<file path="src/rtl/instr_load_sequencer.sv">
// rtl/instr_load_sequencer.sv - boot/reload sequencer that streams instruction words into cpu imem
//
// Purpose:
//   Accepts a valid/ready stream of 32-bit instruction words and writes each one into
//   instruction memory through the cpu initialize port. The cpu is held in reset while
//   loading and for RST_HOLD further cycles, and is then released to run.
//   Flow: IDLE -> LOAD -> HOLD -> RUN, and RUN -> LOAD on start.
//
// Optional feature:
//   LOAD_CHECKSUM_EN - when defined, adds a checksum output carrying the XOR of every
//   accepted word of the current load.
//
// Ports:
//   clk, rst                        clock and synchronous active-high reset
//   start                           begin a load (acted on only in IDLE or RUN)
//   load_valid/load_data/load_last  instruction stream input
//   load_ready                      stream ready (high throughout LOAD)
//   initialize                      one-cycle imem write strobe
//   instruction_initialize_data     word to write
//   instruction_initialize_address  byte address to write
//   cpu_rst                         reset to the cpu
//   busy, done                      state is LOAD/HOLD, state is RUN
//   words_loaded                    beats accepted in the current or last load
//   err_overflow                    sticky: NUM_WORDS reached without load_last
//   checksum                        (LOAD_CHECKSUM_EN only) XOR of accepted words
module instr_load_sequencer #(
  parameter int          NUM_WORDS = 64,
  parameter logic [31:0] BASE_ADDR = 32'h0,
  parameter int          RST_HOLD  = 4
) (
  input  logic        clk,
  input  logic        rst,
  input  logic        start,
  input  logic        load_valid,
  input  logic [31:0] load_data,
  input  logic        load_last,
  output logic        load_ready,
  output logic        initialize,
  output logic [31:0] instruction_initialize_data,
  output logic [31:0] instruction_initialize_address,
  output logic        cpu_rst,
  output logic        busy,
  output logic        done,
  output logic [15:0] words_loaded,
  output logic        err_overflow
`ifdef LOAD_CHECKSUM_EN
  ,
  output logic [31:0] checksum
`endif
);

  typedef enum logic [1:0] {IDLE, LOAD, HOLD, RUN} state_t;

  localparam logic [15:0] LAST_IDX  = 16'(NUM_WORDS - 1);
  localparam logic [31:0] HOLD_LAST = 32'(RST_HOLD - 1);

  state_t      state, state_next;
  logic        accept;
  logic        clear;
  logic [31:0] hold_cnt;

  always_comb begin
    state_next = state;
    accept     = 1'b0;
    clear      = 1'b0;
    case (state)
      IDLE: begin
        if (start) begin
          state_next = LOAD;
          clear      = 1'b1;
        end
      end
      LOAD: begin
        if (load_valid) begin
          accept = 1'b1;
          // Leave on the tagged last beat, or when the word budget is used up.
          if (load_last || (words_loaded == LAST_IDX)) state_next = HOLD;
        end
      end
      HOLD: begin
        if (hold_cnt == HOLD_LAST) state_next = RUN;
      end
      RUN: begin
        if (start) begin
          state_next = LOAD;
          clear      = 1'b1;
        end
      end
      default: state_next = IDLE;
    endcase
  end

  assign load_ready = (state == LOAD);
  assign busy       = (state == LOAD) || (state == HOLD);
  assign done       = (state == RUN);

  always_ff @(posedge clk) begin
    if (rst) begin
      state                          <= IDLE;
      initialize                     <= 1'b0;
      instruction_initialize_data    <= 32'h0;
      instruction_initialize_address <= 32'h0;
      cpu_rst                        <= 1'b1;
      words_loaded                   <= 16'h0;
      err_overflow                   <= 1'b0;
      hold_cnt                       <= 32'h0;
    end else begin
      state      <= state_next;
      initialize <= accept;
      // Registered from the next state so cpu_rst rises together with LOAD entry
      // and falls exactly when RUN begins.
      cpu_rst    <= (state_next != RUN);
      hold_cnt   <= (state == HOLD) ? hold_cnt + 32'd1 : 32'h0;
      if (clear) begin
        words_loaded <= 16'h0;
        err_overflow <= 1'b0;
      end
      if (accept) begin
        instruction_initialize_data    <= load_data;
        instruction_initialize_address <= BASE_ADDR + {14'h0, words_loaded, 2'b00};
        words_loaded                   <= words_loaded + 16'd1;
        if (!load_last && (words_loaded == LAST_IDX)) err_overflow <= 1'b1;
      end
    end
  end

`ifdef LOAD_CHECKSUM_EN
  always_ff @(posedge clk) begin
    if (rst || clear) begin
      checksum <= 32'h0;
    end else if (accept) begin
      checksum <= checksum ^ load_data;
    end
  end
`endif

endmodule

</file>
<file path="config.mk">
export PLATFORM = ihp-sg13g2
export DESIGN_NAME = instr_load_sequencer
export DESIGN_NICKNAME = d
export VERILOG_FILES = /design/src/rtl/instr_load_sequencer.sv
export SDC_FILE = /design/constraint.sdc
export NUM_CORES = 1
export LEC_CHECK = 0
export ABC_AREA = 1
export BUFFER_PORTS_ARGS = -buffer_cell sg13g2_buf_1
export CAP_MARGIN = 20
export CORE_ASPECT_RATIO = 0.8
export CORE_MARGIN = 20
export CORE_UTILIZATION = 58
export DETAILED_ROUTE_END_ITERATION = 12
export GPL_ROUTABILITY_DRIVEN = 0
export GPL_TIMING_DRIVEN = 0
export PLACE_DENSITY_LB_ADDON = 0.15
export SETUP_SLACK_MARGIN = 0.2
export SYNTH_ARGS = -nofsm -noshare
export SYNTH_HDL_FRONTEND = slang
export SYNTH_SLANG_ARGS = --single-unit
</file>
<file path="constraint.sdc">
create_clock -name clk -period 3.2 [get_ports clk]
set_clock_uncertainty 0.1 [all_clocks]
set_input_delay 0.16 -clock clk [delete_from_list [all_inputs] [get_ports clk]]
set_output_delay 0.16 -clock clk [all_outputs]
set_load 0.05 [all_outputs]
</file>
==> flow_results.xml, run 1 <==
<?xml version="1.0" encoding="UTF-8"?>
<metrics>
  <group name="timing">
    <metric name="fanout_violations" unit="">1</metric>
    <metric name="final-max-slew-violation-count" unit="">0</metric>
    <metric name="period_needed" unit="ps">2630</metric>
    <metric name="slew_headroom" unit="%">86.3</metric>
    <metric name="worst_slew_pin_slew" unit="ps">344</metric>
    <metric name="hold-worst-slack" unit="ps">18.3</metric>
    <metric name="timing.final.hold_violations" unit="">0</metric>
    <metric name="setup_viol" unit="">0</metric>
    <metric name="tns" unit="ps">0</metric>
    <metric name="rsz0062_at_grt" unit="">false</metric>
    <metric name="max_clock_freq" unit="GHz">0.381</metric>
    <metric name="layout_worst_path_cycle_share" unit="%">82.1</metric>
  </group>
  <group name="critical_path">
    <metric name="rr_endpoint" unit="">hold_cnt[31]</metric>
    <metric name="timing.critical_path.arrival" unit="ps">2750</metric>
    <metric name="worstPathMaxFanout" unit="">5</metric>
    <metric name="endpoint" unit="">hold_cnt[31]</metric>
    <metric name="timing.critical_path.to_type" unit="">flip-flop</metric>
    <metric name="critPathRequiredTime" unit="ps">3320</metric>
    <metric name="regToRegStartpoint" unit="">hold_cnt[2]</metric>
    <metric name="setup_slack_of_the_most_critical_reg_to_reg_path" unit="ps">570</metric>
    <metric name="critical_path_class" unit="">reg2reg</metric>
    <metric name="r2r.worst_path.cells" unit="">12</metric>
    <metric name="crit_start" unit="">hold_cnt[2]</metric>
    <metric name="start_kind" unit="">flip-flop</metric>
  </group>
  <group name="power">
    <metric name="switching_share" unit="%">19.0</metric>
    <metric name="p_total" unit="mW">2.74</metric>
    <metric name="worst_ir_drop_vdd" unit="uV">1870</metric>
    <metric name="switchingPower" unit="mW">0.521</metric>
    <metric name="internal_power" unit="mW">2.22</metric>
    <metric name="comb_power_share" unit="%">9.6</metric>
    <metric name="power-per-cell-area" unit="nW/um^2">244</metric>
    <metric name="share_clk_of_total_power" unit="%">25.6</metric>
    <metric name="total_leakage_power" unit="nW">227</metric>
    <metric name="seqPwrFrac" unit="%">64.7</metric>
  </group>
  <group name="placed_design">
    <metric name="placement.io_buffers" unit="">106</metric>
    <metric name="detailed_place_hpwl" unit="um">14500</metric>
    <metric name="dp_cells" unit="">779</metric>
  </group>
  <group name="synth">
    <metric name="syn-mean-instance-area" unit="sq um">15.8</metric>
    <metric name="synth_simple_gate_area_share" unit="%">17.8</metric>
    <metric name="synth_common_cells" unit="">dfrbpq_1 (101), inv_1 (92), nor2_1 (58), a21oi_1 (57), o21ai_1 (53)</metric>
    <metric name="ys.flop_type" unit="">dfrbpq_1</metric>
    <metric name="synth.cell_area" unit="sq um">8450</metric>
    <metric name="yosys.area_share.xor_xnor" unit="%">0</metric>
    <metric name="post-synth-top-area-fraction" unit="%">58.6</metric>
    <metric name="synth-seq-cells" unit="">101</metric>
    <metric name="ys_seq_area_share" unit="%">58.6</metric>
    <metric name="synthDistinctLibCells" unit="">25</metric>
    <metric name="synth.top_cells.by_area" unit="">dfrbpq_1 (59%), a21oi_1 (6.1%), inv_1 (5.9%)</metric>
    <metric name="synth_most_common_cell" unit="">dfrbpq_1</metric>
    <metric name="synth_comb_area_leader" unit="">simple AND/OR/NAND/NOR gates</metric>
    <metric name="synthMuxAreaShare" unit="%">0</metric>
    <metric name="synth_compound_gate_area_share" unit="%">14.0</metric>
    <metric name="yosys.area.top_type" unit="">dfrbpq_1</metric>
    <metric name="syn_inst" unit="">535</metric>
    <metric name="ys_warn_count" unit="">1</metric>
  </group>
  <group name="clock_network">
    <metric name="clock_latency" unit="ps">340</metric>
    <metric name="cts_inserted_buffers" unit="">17</metric>
    <metric name="cts_tree" unit="">done</metric>
    <metric name="clkSinkCount" unit="">101</metric>
    <metric name="clkSlewWorstSetupHoldPaths" unit="ps">40</metric>
    <metric name="clock_tree.root_cell" unit="">buf_4</metric>
    <metric name="count_of_instances_resized_after_the_clock_tree_is_built" unit="">0</metric>
    <metric name="cts_max_level" unit="">4</metric>
    <metric name="cts_buffer_depth" unit="">2</metric>
  </group>
  <group name="layout">
    <metric name="drive_above_1_share" unit="%">2.97</metric>
    <metric name="fin_util" unit="%">81.8</metric>
    <metric name="finish.net_count" unit="">869</metric>
    <metric name="synthToLayoutAreaGrowth" unit="%">32.9</metric>
    <metric name="diodes" unit="">0</metric>
    <metric name="fin_cells" unit="">841</metric>
  </group>
  <group name="global_route">
    <metric name="initial_antenna_violation_count" unit="">0</metric>
    <metric name="globalRouteOverflowTotal" unit="">0</metric>
    <metric name="grt_pass1_wl" unit="um">31200</metric>
    <metric name="track_usage" unit="%">10.6</metric>
    <metric name="first_global_vias" unit="">4570</metric>
    <metric name="grt_max_degree" unit="">17</metric>
  </group>
  <group name="hold_path">
    <metric name="hold_path_class" unit="">in2reg</metric>
    <metric name="worst_hold_path.num_cells" unit="">5</metric>
  </group>
  <group name="die">
    <metric name="fp.coreArea" unit="sq um">13700</metric>
    <metric name="tap-cell-count" unit="">0</metric>
    <metric name="num_io_pins" unit="">123</metric>
    <metric name="fp-row-count" unit="">27</metric>
    <metric name="die_y" unit="um">148</metric>
    <metric name="dieWidth" unit="um">175</metric>
    <metric name="floorplan.die_area" unit="sq um">25900</metric>
    <metric name="floorplan.initialDensity" unit="%">61.6</metric>
  </group>
  <group name="drt">
    <metric name="detail_route.vias_per_cell" unit="">5.35</metric>
    <metric name="wl_metal3" unit="um">8930</metric>
    <metric name="metal4WireLength" unit="um">796</metric>
    <metric name="drt.antenna.violating_nets" unit="">0</metric>
    <metric name="wire_length_reported_by_the_detailed_router" unit="um">20200</metric>
    <metric name="detailroute.via_count" unit="">4498</metric>
    <metric name="firstDrtPassIters" unit="">5</metric>
    <metric name="drt-wirelength-per-cell" unit="um">24.0</metric>
    <metric name="drt_first_iter_violations" unit="">342</metric>
    <metric name="routedLengthmetal2" unit="um">10500</metric>
    <metric name="remaining_drc_errors" unit="">0</metric>
  </group>
  <group name="outcome">
    <metric name="outcome" unit="">finished with violations</metric>
    <metric name="violated_checks" unit="">max-fanout violations</metric>
  </group>
  <group name="run">
    <metric name="drv.max_cap_violation_count" unit="">0</metric>
  </group>
</metrics>
==> power groups by stage <==
stage	Combinational [mW]	Sequential, mW	Clock [mW]
floorplan	0.0943	1.85	0
global placement	0.214	1.79	0
detailed placement	0.225	1.79	0
CTS	0.253	1.77	0.707
global route	0.282	1.77	0.755
finish	0.263	1.77	0.702
==> cells by family after synthesis <==
| logic type | count (synthesis) |
|---|---|
| flops | 101 |
| compound gates | 124 |
| simple gates | 176 |
| other cells | 2 |
| buf+inv | 132 |
==> sequential cells by signal, summed over array words and instances, names as in the netlist <==
| signal | cells |
|---|---|
| err_overflow | 1 |
| instruction_initialize_address | 16 |
| initialize | 1 |
| state | 2 |
| hold_cnt | 32 |
| cpu_rst | 1 |
| instruction_initialize_data | 32 |
| words_loaded | 16 |
==> worst max-delay path, stage by stage, from the launching register on <==
cell	delay (ps)
dfrbpq_1	250
inv_8	40
nor3_2	150
nand4_1	210
nor3_2	180
nand4_1	210
nor3_2	180
nand3_1	210
nor3_2	180
nand3_1	210
nor4_1	320
nand3_1	170
nor2b_1	110
==> worst min-delay path by stage <==
stage | start | endpoint | slack (ps)
2_1_floorplan | hold_cnt[0] | hold_cnt[0] | 160
3_3_place_gp | hold_cnt[0] | hold_cnt[0] | 170
3_5_place_dp | hold_cnt[0] | hold_cnt[0] | 170
4_1_cts | load_valid | cpu_rst | 5
5_1_grt | load_valid | cpu_rst | 20
6_report | load_valid | cpu_rst | 20
==> timing repair <==
action,in CTS,in global routing
endpoints found under the hold margin,35,0
hold buffers,34,0
setup buffers,0,0
endpoints found under the setup margin,0,0
==> through the flow <==
step / area [sq um] / worst slack, ps
2_1_floorplan: 9280 / 1130
3_3_place_gp: 10100 / 829
3_5_place_dp: 10200 / 722
4_1_cts: 11200 / 588
5_1_grt: 11200 / 255
6_report: 11200 / 572
==> layout make-up <==
class / instances / area (sq um)
clock inverters: 11 / 59.9
multi-input cells: 300 / 2680
flip-flops and latches: 101 / 4950
plain buffers: 39 / 283
inverters: 93 / 519
clock buffers: 17 / 392
tie cells: 117 / 849
repair buffers: 163 / 1490
fillers: 507 / 2490
==> per-layer routing <==
metal	GRT usage (%)	share of wire, %
Metal4	0.567	3.9
Metal3	16.4	44
Metal2	26.9	52
Metal5	0	0
==> cell usage in the layout (no fill, tap or decap) <==
| cell | count |
|---|---|
| a221oi_1 | 7 |
| nor3_2 | 5 |
| nor3_1 | 37 |
| tielo | 16 |
| buf_4 | 1 |
| nor2b_1 | 6 |
| nand4_1 | 7 |
| a22oi_1 | 5 |
| dfrbpq_1 | 101 |
| nor2_1 | 58 |
| dlygate4sd3_1 | 34 |
| inv_1 | 103 |
| nand2b_1 | 2 |
| inv_8 | 1 |
| nand3_1 | 11 |
| nand2_2 | 1 |
| a21oi_1 | 57 |
| buf_8 | 16 |
| nand2_1 | 36 |
| o21ai_1 | 53 |
| buf_1 | 168 |
| and2_1 | 2 |
| tiehi | 101 |
| a21o_1 | 2 |
| nor4_1 | 7 |
| and3_1 | 2 |
| nand3b_1 | 1 |
| nor2b_2 | 1 |
Power figures use the tool's default switching activity.
==> run 2: changes to the inputs <==
Settings changed: CORE_UTILIZATION 58 to 49.
Clock period 3.2 ns to 2.1 ns, I/O delays scaled along.
==> flow_results.xml, run 2 (same netlist as run 1, synthesis figures left out) <==
<?xml version="1.0" encoding="UTF-8"?>
<metrics>
  <group name="die">
    <metric name="fp-row-count" unit="">30</metric>
    <metric name="fp.coreArea" unit="sq um">16600</metric>
    <metric name="dieWidth" unit="um">187</metric>
    <metric name="floorplan.die_area" unit="sq um">29400</metric>
    <metric name="tap-cell-count" unit="">0</metric>
    <metric name="die_y" unit="um">157</metric>
    <metric name="num_io_pins" unit="">123</metric>
    <metric name="floorplan.initialDensity" unit="%">50.9</metric>
  </group>
  <group name="layout">
    <metric name="layout.filler_cells" unit="">696</metric>
    <metric name="finish.net_count" unit="">964</metric>
    <metric name="layout.cell_area.non_filler" unit="sq um">12700</metric>
    <metric name="fin_cells" unit="">939</metric>
    <metric name="fin_util" unit="%">76.4</metric>
    <metric name="multi_input_area" unit="sq um">2910</metric>
    <metric name="drive_above_1_share" unit="%">12.0</metric>
    <metric name="reg.largest.list" unit="">hold_cnt: 32 flops, instruction_initialize_data: 32 flops</metric>
    <metric name="sequential_cell_area" unit="sq um">4960</metric>
    <metric name="final_cell_mix" unit="">buf_1 (243), tiehi (101), dfrbpq_1 (94)</metric>
    <metric name="layout_commonest_cell" unit="">buf_1</metric>
    <metric name="diodes" unit="">0</metric>
    <metric name="synthToLayoutAreaGrowth" unit="%">50.1</metric>
  </group>
  <group name="clock_network">
    <metric name="clock_latency" unit="ps">290</metric>
    <metric name="clkSlewWorstSetupHoldPaths" unit="ps">30</metric>
    <metric name="cts_max_level" unit="">4</metric>
    <metric name="cts_inserted_buffers" unit="">17</metric>
    <metric name="clock_tree.root_cell" unit="">buf_8</metric>
    <metric name="cts_buffer_depth" unit="">2</metric>
    <metric name="cts_tree" unit="">done</metric>
    <metric name="clkSinkCount" unit="">101</metric>
  </group>
  <group name="run">
    <metric name="drv.max_cap_violation_count" unit="">0</metric>
  </group>
  <group name="critical_path">
    <metric name="cp_slowest_stage_delay" unit="ps">220</metric>
    <metric name="timing.critical_path.arrival" unit="ps">2350</metric>
    <metric name="critical_path_class" unit="">reg2reg</metric>
    <metric name="worstPathMaxFanout" unit="">3</metric>
    <metric name="critPathMostFrequentCell" unit="">buf_2</metric>
    <metric name="start_kind" unit="">flip-flop</metric>
    <metric name="crit_path_top_delay_cell" unit="">dfrbpq_2</metric>
    <metric name="timing.critical_path.to_type" unit="">flip-flop</metric>
    <metric name="cp_cell_sequence" unit="">inv_8, nor3_2, nand4_1, nor3_2, nand4_1, buf_1, buf_2, buf_2, buf_2, buf_2, buf_1, buf_1, buf_1, buf_1, buf_1, buf_2, buf_2, buf_2, nor2_2, nor2_2, nor3_2</metric>
    <metric name="critPathRequiredTime" unit="ps">2150</metric>
  </group>
  <group name="global_route">
    <metric name="grt_max_degree" unit="">17</metric>
    <metric name="globalRouteOverflowTotal" unit="">0</metric>
    <metric name="grt_pass1_wl" unit="um">32500</metric>
    <metric name="track_usage" unit="%">9.78</metric>
    <metric name="first_global_vias" unit="">4801</metric>
    <metric name="initial_antenna_violation_count" unit="">0</metric>
  </group>
  <group name="placed_design">
    <metric name="dp_cells" unit="">779</metric>
    <metric name="placement.io_buffers" unit="">106</metric>
    <metric name="dpl-instance-area" unit="sq um">10200</metric>
    <metric name="detailed_place_hpwl" unit="um">14700</metric>
  </group>
  <group name="drt">
    <metric name="drt_first_iter_violations" unit="">285</metric>
    <metric name="drt-wirelength-per-cell" unit="um">23.9</metric>
    <metric name="wire_length_reported_by_the_detailed_router" unit="um">22400</metric>
    <metric name="firstDrtPassIters" unit="">4</metric>
    <metric name="detailroute.via_count" unit="">4931</metric>
    <metric name="remaining_drc_errors" unit="">0</metric>
    <metric name="detail_route.vias_per_cell" unit="">5.25</metric>
    <metric name="drt.antenna.violating_nets" unit="">0</metric>
  </group>
  <group name="hold_path">
    <metric name="hold_path_class" unit="">in2reg</metric>
  </group>
  <group name="timing">
    <metric name="post-route-worst-setup-slack" unit="ps">-194</metric>
    <metric name="final-max-slew-violation-count" unit="">0</metric>
    <metric name="layout_worst_path_cycle_share" unit="%">109</metric>
    <metric name="max_clock_freq" unit="GHz">0.436</metric>
    <metric name="slew_headroom" unit="%">89.8</metric>
    <metric name="period_needed" unit="ps">2290</metric>
    <metric name="setup_viol" unit="">12</metric>
    <metric name="worst_slew_pin_slew" unit="ps">255</metric>
    <metric name="timing.final.hold_violations" unit="">0</metric>
    <metric name="rsz0062_at_grt" unit="">true</metric>
    <metric name="fanout_violations" unit="">1</metric>
    <metric name="tns" unit="ps">-1120</metric>
  </group>
  <group name="power">
    <metric name="total_leakage_power" unit="nW">332</metric>
    <metric name="p_total" unit="mW">4.87</metric>
    <metric name="worst_ir_drop_vdd" unit="uV">6150</metric>
    <metric name="power-per-cell-area" unit="nW/um^2">384</metric>
  </group>
  <group name="outcome">
    <metric name="outcome" unit="">finished with violations</metric>
    <metric name="violated_checks" unit="">max-fanout violations, negative setup slack</metric>
  </group>
</metrics>
==> run 2: cell types whose count changed in the layout (fill, tap and decap cells not counted), moves of 16 or more <==
cell	previous run	this run
buf_16	0	16
nor2_1	58	35
buf_1	168	243
nor2_2	0	23
buf_2	0	18
==> run 2: final cells by class <==
class / count / share of cell area (%)
inverter: 93 / 4.39
multi-input combinational: 300 / 22.9
clock buffer: 20 / 6.08
timing repair buffer: 258 / 18.0
tie: 117 / 6.70
sequential: 101 / 39.1
buffer: 39 / 2.23
clock inverter: 11 / 0.472
==> run 2: routing by layer <==
metal	wire length (um)	part of all wire (%)	global-route usage (%)
Metal5	0	0	0
Metal3	9850	44	15.5
Metal2	11600	52	24.6
Metal4	940	4.2	0.0778
==> run 2: report_power, final <==
group | switching [mW] | internal (mW)
registers | 0.0217 | 2.68
logic | 0.290 | 0.111
clock network | 0.592 | 1.17
total | 0.904 | 3.97
==> run 2: timing repair <==
action	in CTS	in global routing
hold buffers	35	0
setup buffers	62	32
hold endpoints to repair	39	0
endpoints found under the setup margin	12	36
gates resized for setup	29	57
pin swaps	33	41
==> run 2: per-stage QoR <==
stage	hold slack, ps	setup slack [ps]
global route	31.3	-281
finish	16.6	-194
global placement	154	-278
detailed placement	156	-387
floorplan	146	35.1
CTS	10.8	-40.3
==> run 2: worst paths after layout <==
check,startpoint,to,slack [ps],cells past startpoint
setup / recovery,hold_cnt[2],hold_cnt[16],-190,21
setup reg to reg,hold_cnt[2],hold_cnt[16],-190,21
hold / removal,load_valid,cpu_rst,20,5
hold reg to reg,instruction_initialize_data[23],instruction_initialize_data[23],190,2
==> run 2: critical path: cells and delay by family, from the launching register on <==
| family | cells | cell delay [ps] |
|---|---|---|
| flops | 1 | 220 |
| simple gates | 7 | 820 |
| buf+inv | 14 | 1020 |
==> run 3: changes to the inputs <==
Settings changed: RECOVER_POWER set to 100.
==> flow_results.xml, run 3 (same netlist as run 1, synthesis figures left out) <==
<?xml version="1.0" encoding="UTF-8"?>
<metrics>
  <group name="outcome">
    <metric name="outcome" unit="">finished with violations</metric>
    <metric name="violated_checks" unit="">max-fanout violations, negative setup slack</metric>
  </group>
  <group name="hold_path">
    <metric name="hp-start" unit="">load_valid</metric>
    <metric name="hold_path_class" unit="">in2reg</metric>
    <metric name="worst_hold_path.num_cells" unit="">5</metric>
    <metric name="min_to" unit="">cpu_rst</metric>
  </group>
  <group name="die">
    <metric name="floorplan.die_area" unit="sq um">29400</metric>
    <metric name="dieWidth" unit="um">187</metric>
    <metric name="num_io_pins" unit="">123</metric>
    <metric name="die_y" unit="um">157</metric>
    <metric name="tap-cell-count" unit="">0</metric>
    <metric name="floorplan.initialDensity" unit="%">50.9</metric>
    <metric name="fp.coreArea" unit="sq um">16600</metric>
    <metric name="fp-row-count" unit="">30</metric>
  </group>
  <group name="placed_design">
    <metric name="detailed_place_hpwl" unit="um">14700</metric>
    <metric name="placement.io_buffers" unit="">106</metric>
    <metric name="dpl-instance-area" unit="sq um">10200</metric>
    <metric name="dp_cells" unit="">779</metric>
  </group>
  <group name="clock_network">
    <metric name="clock_tree.root_cell" unit="">buf_8</metric>
    <metric name="clkSinkCount" unit="">101</metric>
    <metric name="cts_inserted_buffers" unit="">17</metric>
    <metric name="cts_tree" unit="">done</metric>
    <metric name="clock_latency" unit="ps">290</metric>
    <metric name="cts_buffer_depth" unit="">2</metric>
    <metric name="clkSlewWorstSetupHoldPaths" unit="ps">30</metric>
    <metric name="cts_max_level" unit="">4</metric>
  </group>
  <group name="timing">
    <metric name="hold-worst-slack" unit="ps">17.8</metric>
    <metric name="max_clock_freq" unit="GHz">0.438</metric>
    <metric name="slew_headroom" unit="%">89.6</metric>
    <metric name="final-max-slew-violation-count" unit="">0</metric>
    <metric name="worst_slew_pin_slew" unit="ps">260</metric>
    <metric name="post-route-worst-setup-slack" unit="ps">-185</metric>
    <metric name="rsz0062_at_grt" unit="">true</metric>
    <metric name="fanout_violations" unit="">1</metric>
    <metric name="timing.final.hold_violations" unit="">0</metric>
    <metric name="setup_viol" unit="">12</metric>
    <metric name="period_needed" unit="ps">2290</metric>
    <metric name="layout_worst_path_cycle_share" unit="%">109</metric>
  </group>
  <group name="layout">
    <metric name="synthToLayoutAreaGrowth" unit="%">49.7</metric>
    <metric name="layout_commonest_cell" unit="">buf_1</metric>
    <metric name="multi_input_area" unit="sq um">2890</metric>
    <metric name="fin_cells" unit="">939</metric>
    <metric name="diodes" unit="">0</metric>
    <metric name="layout.filler_cells" unit="">702</metric>
    <metric name="drive_above_1_share" unit="%">10.9</metric>
    <metric name="final_cell_mix" unit="">buf_1 (245), tiehi (101), dfrbpq_1 (96)</metric>
    <metric name="finish.net_count" unit="">964</metric>
    <metric name="layout.cell_area.non_filler" unit="sq um">12600</metric>
    <metric name="sequential_cell_area" unit="sq um">4960</metric>
    <metric name="reg.largest.list" unit="">hold_cnt: 32 flops, instruction_initialize_data: 32 flops</metric>
  </group>
  <group name="global_route">
    <metric name="first_global_vias" unit="">4801</metric>
    <metric name="grt_pass1_wl" unit="um">32500</metric>
    <metric name="globalRouteOverflowTotal" unit="">0</metric>
    <metric name="initial_antenna_violation_count" unit="">0</metric>
    <metric name="grt_max_degree" unit="">17</metric>
    <metric name="track_usage" unit="%">9.78</metric>
  </group>
  <group name="power">
    <metric name="seqPwrFrac" unit="%">55.5</metric>
    <metric name="switching_share" unit="%">18.6</metric>
    <metric name="share_clk_of_total_power" unit="%">36.2</metric>
    <metric name="power-per-cell-area" unit="nW/um^2">385</metric>
    <metric name="internal_power" unit="mW">3.97</metric>
    <metric name="worst_ir_drop_vdd" unit="uV">6140</metric>
    <metric name="comb_power_share" unit="%">8.3</metric>
    <metric name="switchingPower" unit="mW">0.904</metric>
    <metric name="total_leakage_power" unit="nW">333</metric>
  </group>
  <group name="critical_path">
    <metric name="timing.critical_path.to_type" unit="">flip-flop</metric>
    <metric name="crit_path_top_delay_cell" unit="">dfrbpq_2</metric>
    <metric name="r2r.worst_path.cells" unit="">16</metric>
    <metric name="worstPathMaxFanout" unit="">5</metric>
    <metric name="setup_slack_of_the_most_critical_reg_to_reg_path" unit="ps">-190</metric>
    <metric name="critical_path_class" unit="">reg2reg</metric>
    <metric name="regToRegStartpoint" unit="">hold_cnt[2]</metric>
    <metric name="timing.critical_path.max_delay_family" unit="">simple AND/OR/NAND/NOR gates</metric>
    <metric name="critPathRequiredTime" unit="ps">2160</metric>
    <metric name="start_kind" unit="">flip-flop</metric>
    <metric name="timing.critical_path.buf_inv" unit="">3</metric>
    <metric name="cp_cell_sequence" unit="">inv_8, nor3_2, nand4_1, nor3_2, nand4_1, buf_1, nor3_2, nand3_1, nor3_2, nand3_1, nor3_2, buf_1, nand3_1, nand2_1, nand2_1, nor2b_1</metric>
    <metric name="cp_slowest_stage_delay" unit="ps">220</metric>
    <metric name="rr_endpoint" unit="">hold_cnt[31]</metric>
    <metric name="critPathMostFrequentCell" unit="">nor3_2</metric>
    <metric name="timing.critical_path.arrival" unit="ps">2340</metric>
  </group>
  <group name="drt">
    <metric name="drt-wirelength-per-cell" unit="um">23.9</metric>
    <metric name="firstDrtPassIters" unit="">4</metric>
    <metric name="wire_length_reported_by_the_detailed_router" unit="um">22500</metric>
    <metric name="remaining_drc_errors" unit="">0</metric>
    <metric name="drt.antenna.violating_nets" unit="">0</metric>
    <metric name="detail_route.vias_per_cell" unit="">5.25</metric>
    <metric name="detailroute.via_count" unit="">4931</metric>
    <metric name="drt_first_iter_violations" unit="">281</metric>
  </group>
  <group name="run">
    <metric name="drv.max_cap_violation_count" unit="">0</metric>
  </group>
</metrics>
==> run 3: per-layer routing <==
metal	track usage, %	wire [um]
Metal5	0	0
Metal4	0.0778	885
Metal3	15.5	9900
Metal2	24.6	11700
==> run 3: worst max-delay path by stage <==
| stage | from | to | slack (ps) | depth (start not counted) |
|---|---|---|---|---|
| 2_1_floorplan | hold_cnt[2] | hold_cnt[30] | 40 | 14 |
| 3_3_place_gp | hold_cnt[1] | hold_cnt[30] | -280 | 14 |
| 3_5_place_dp | hold_cnt[1] | hold_cnt[30] | -390 | 14 |
| 4_1_cts | hold_cnt[0] | hold_cnt[30] | -40 | 14 |
| 5_1_grt | hold_cnt[2] | hold_cnt[16] | -280 | 21 |
| 6_report | hold_cnt[2] | hold_cnt[31] | -190 | 16 |
==> run 3: worst register-to-register path: stages (launching register included) <==
cell	delay (ps)
dfrbpq_2	220
inv_8	30
nor3_2	110
nand4_1	170
nor3_2	120
nand4_1	170
buf_1	120
nor3_2	100
nand3_1	160
nor3_2	140
nand3_1	170
nor3_2	170
buf_1	110
nand3_1	70
nand2_1	50
nand2_1	50
nor2b_1	80
==> run 3: power by group through the flow <==
stage	combinational [mW]	clock, mW	sequential (mW)
final	0.402	1.76	2.71
after global routing	0.434	1.84	2.71
after CTS	0.389	1.78	2.70
after detailed placement	0.344	0	2.73
after global placement	0.327	0	2.73
after floorplan	0.144	0	2.82
==> run 3: final cells by class <==
type | count | share of cell area [%]
buffer | 39 | 2.24
clock buffer | 20 | 6.10
clock inverter | 11 | 0.473
inverter | 93 | 4.39
timing repair buffer | 258 | 18.1
sequential | 101 | 39.2
tie | 117 | 6.71
multi-input combinational | 300 | 22.8
==> run 3: timing repair <==
action | CTS | global route
setup buffers | 62 | 32
pin swaps | 33 | 41
setup endpoints to repair | 12 | 36
hold buffers | 35 | 0
gates cloned | 0 | 0
hold endpoints to repair | 39 | 0
gates resized for setup | 29 | 57
==> run 3: metrics by stage <==
stage / power, mW / setup TNS [ps] / utilization [%] / setup WS, ps
floorplan: 2.97 / 0 / - / 35.1
global placement: 3.05 / -1010 / 60.7 / -278
detailed placement: 3.07 / -1720 / 61.7 / -387
CTS: 4.87 / -114 / 73.6 / -40.3
global route: 4.99 / -3110 / 76.2 / -280
finish: 4.87 / -1160 / 76.2 / -185
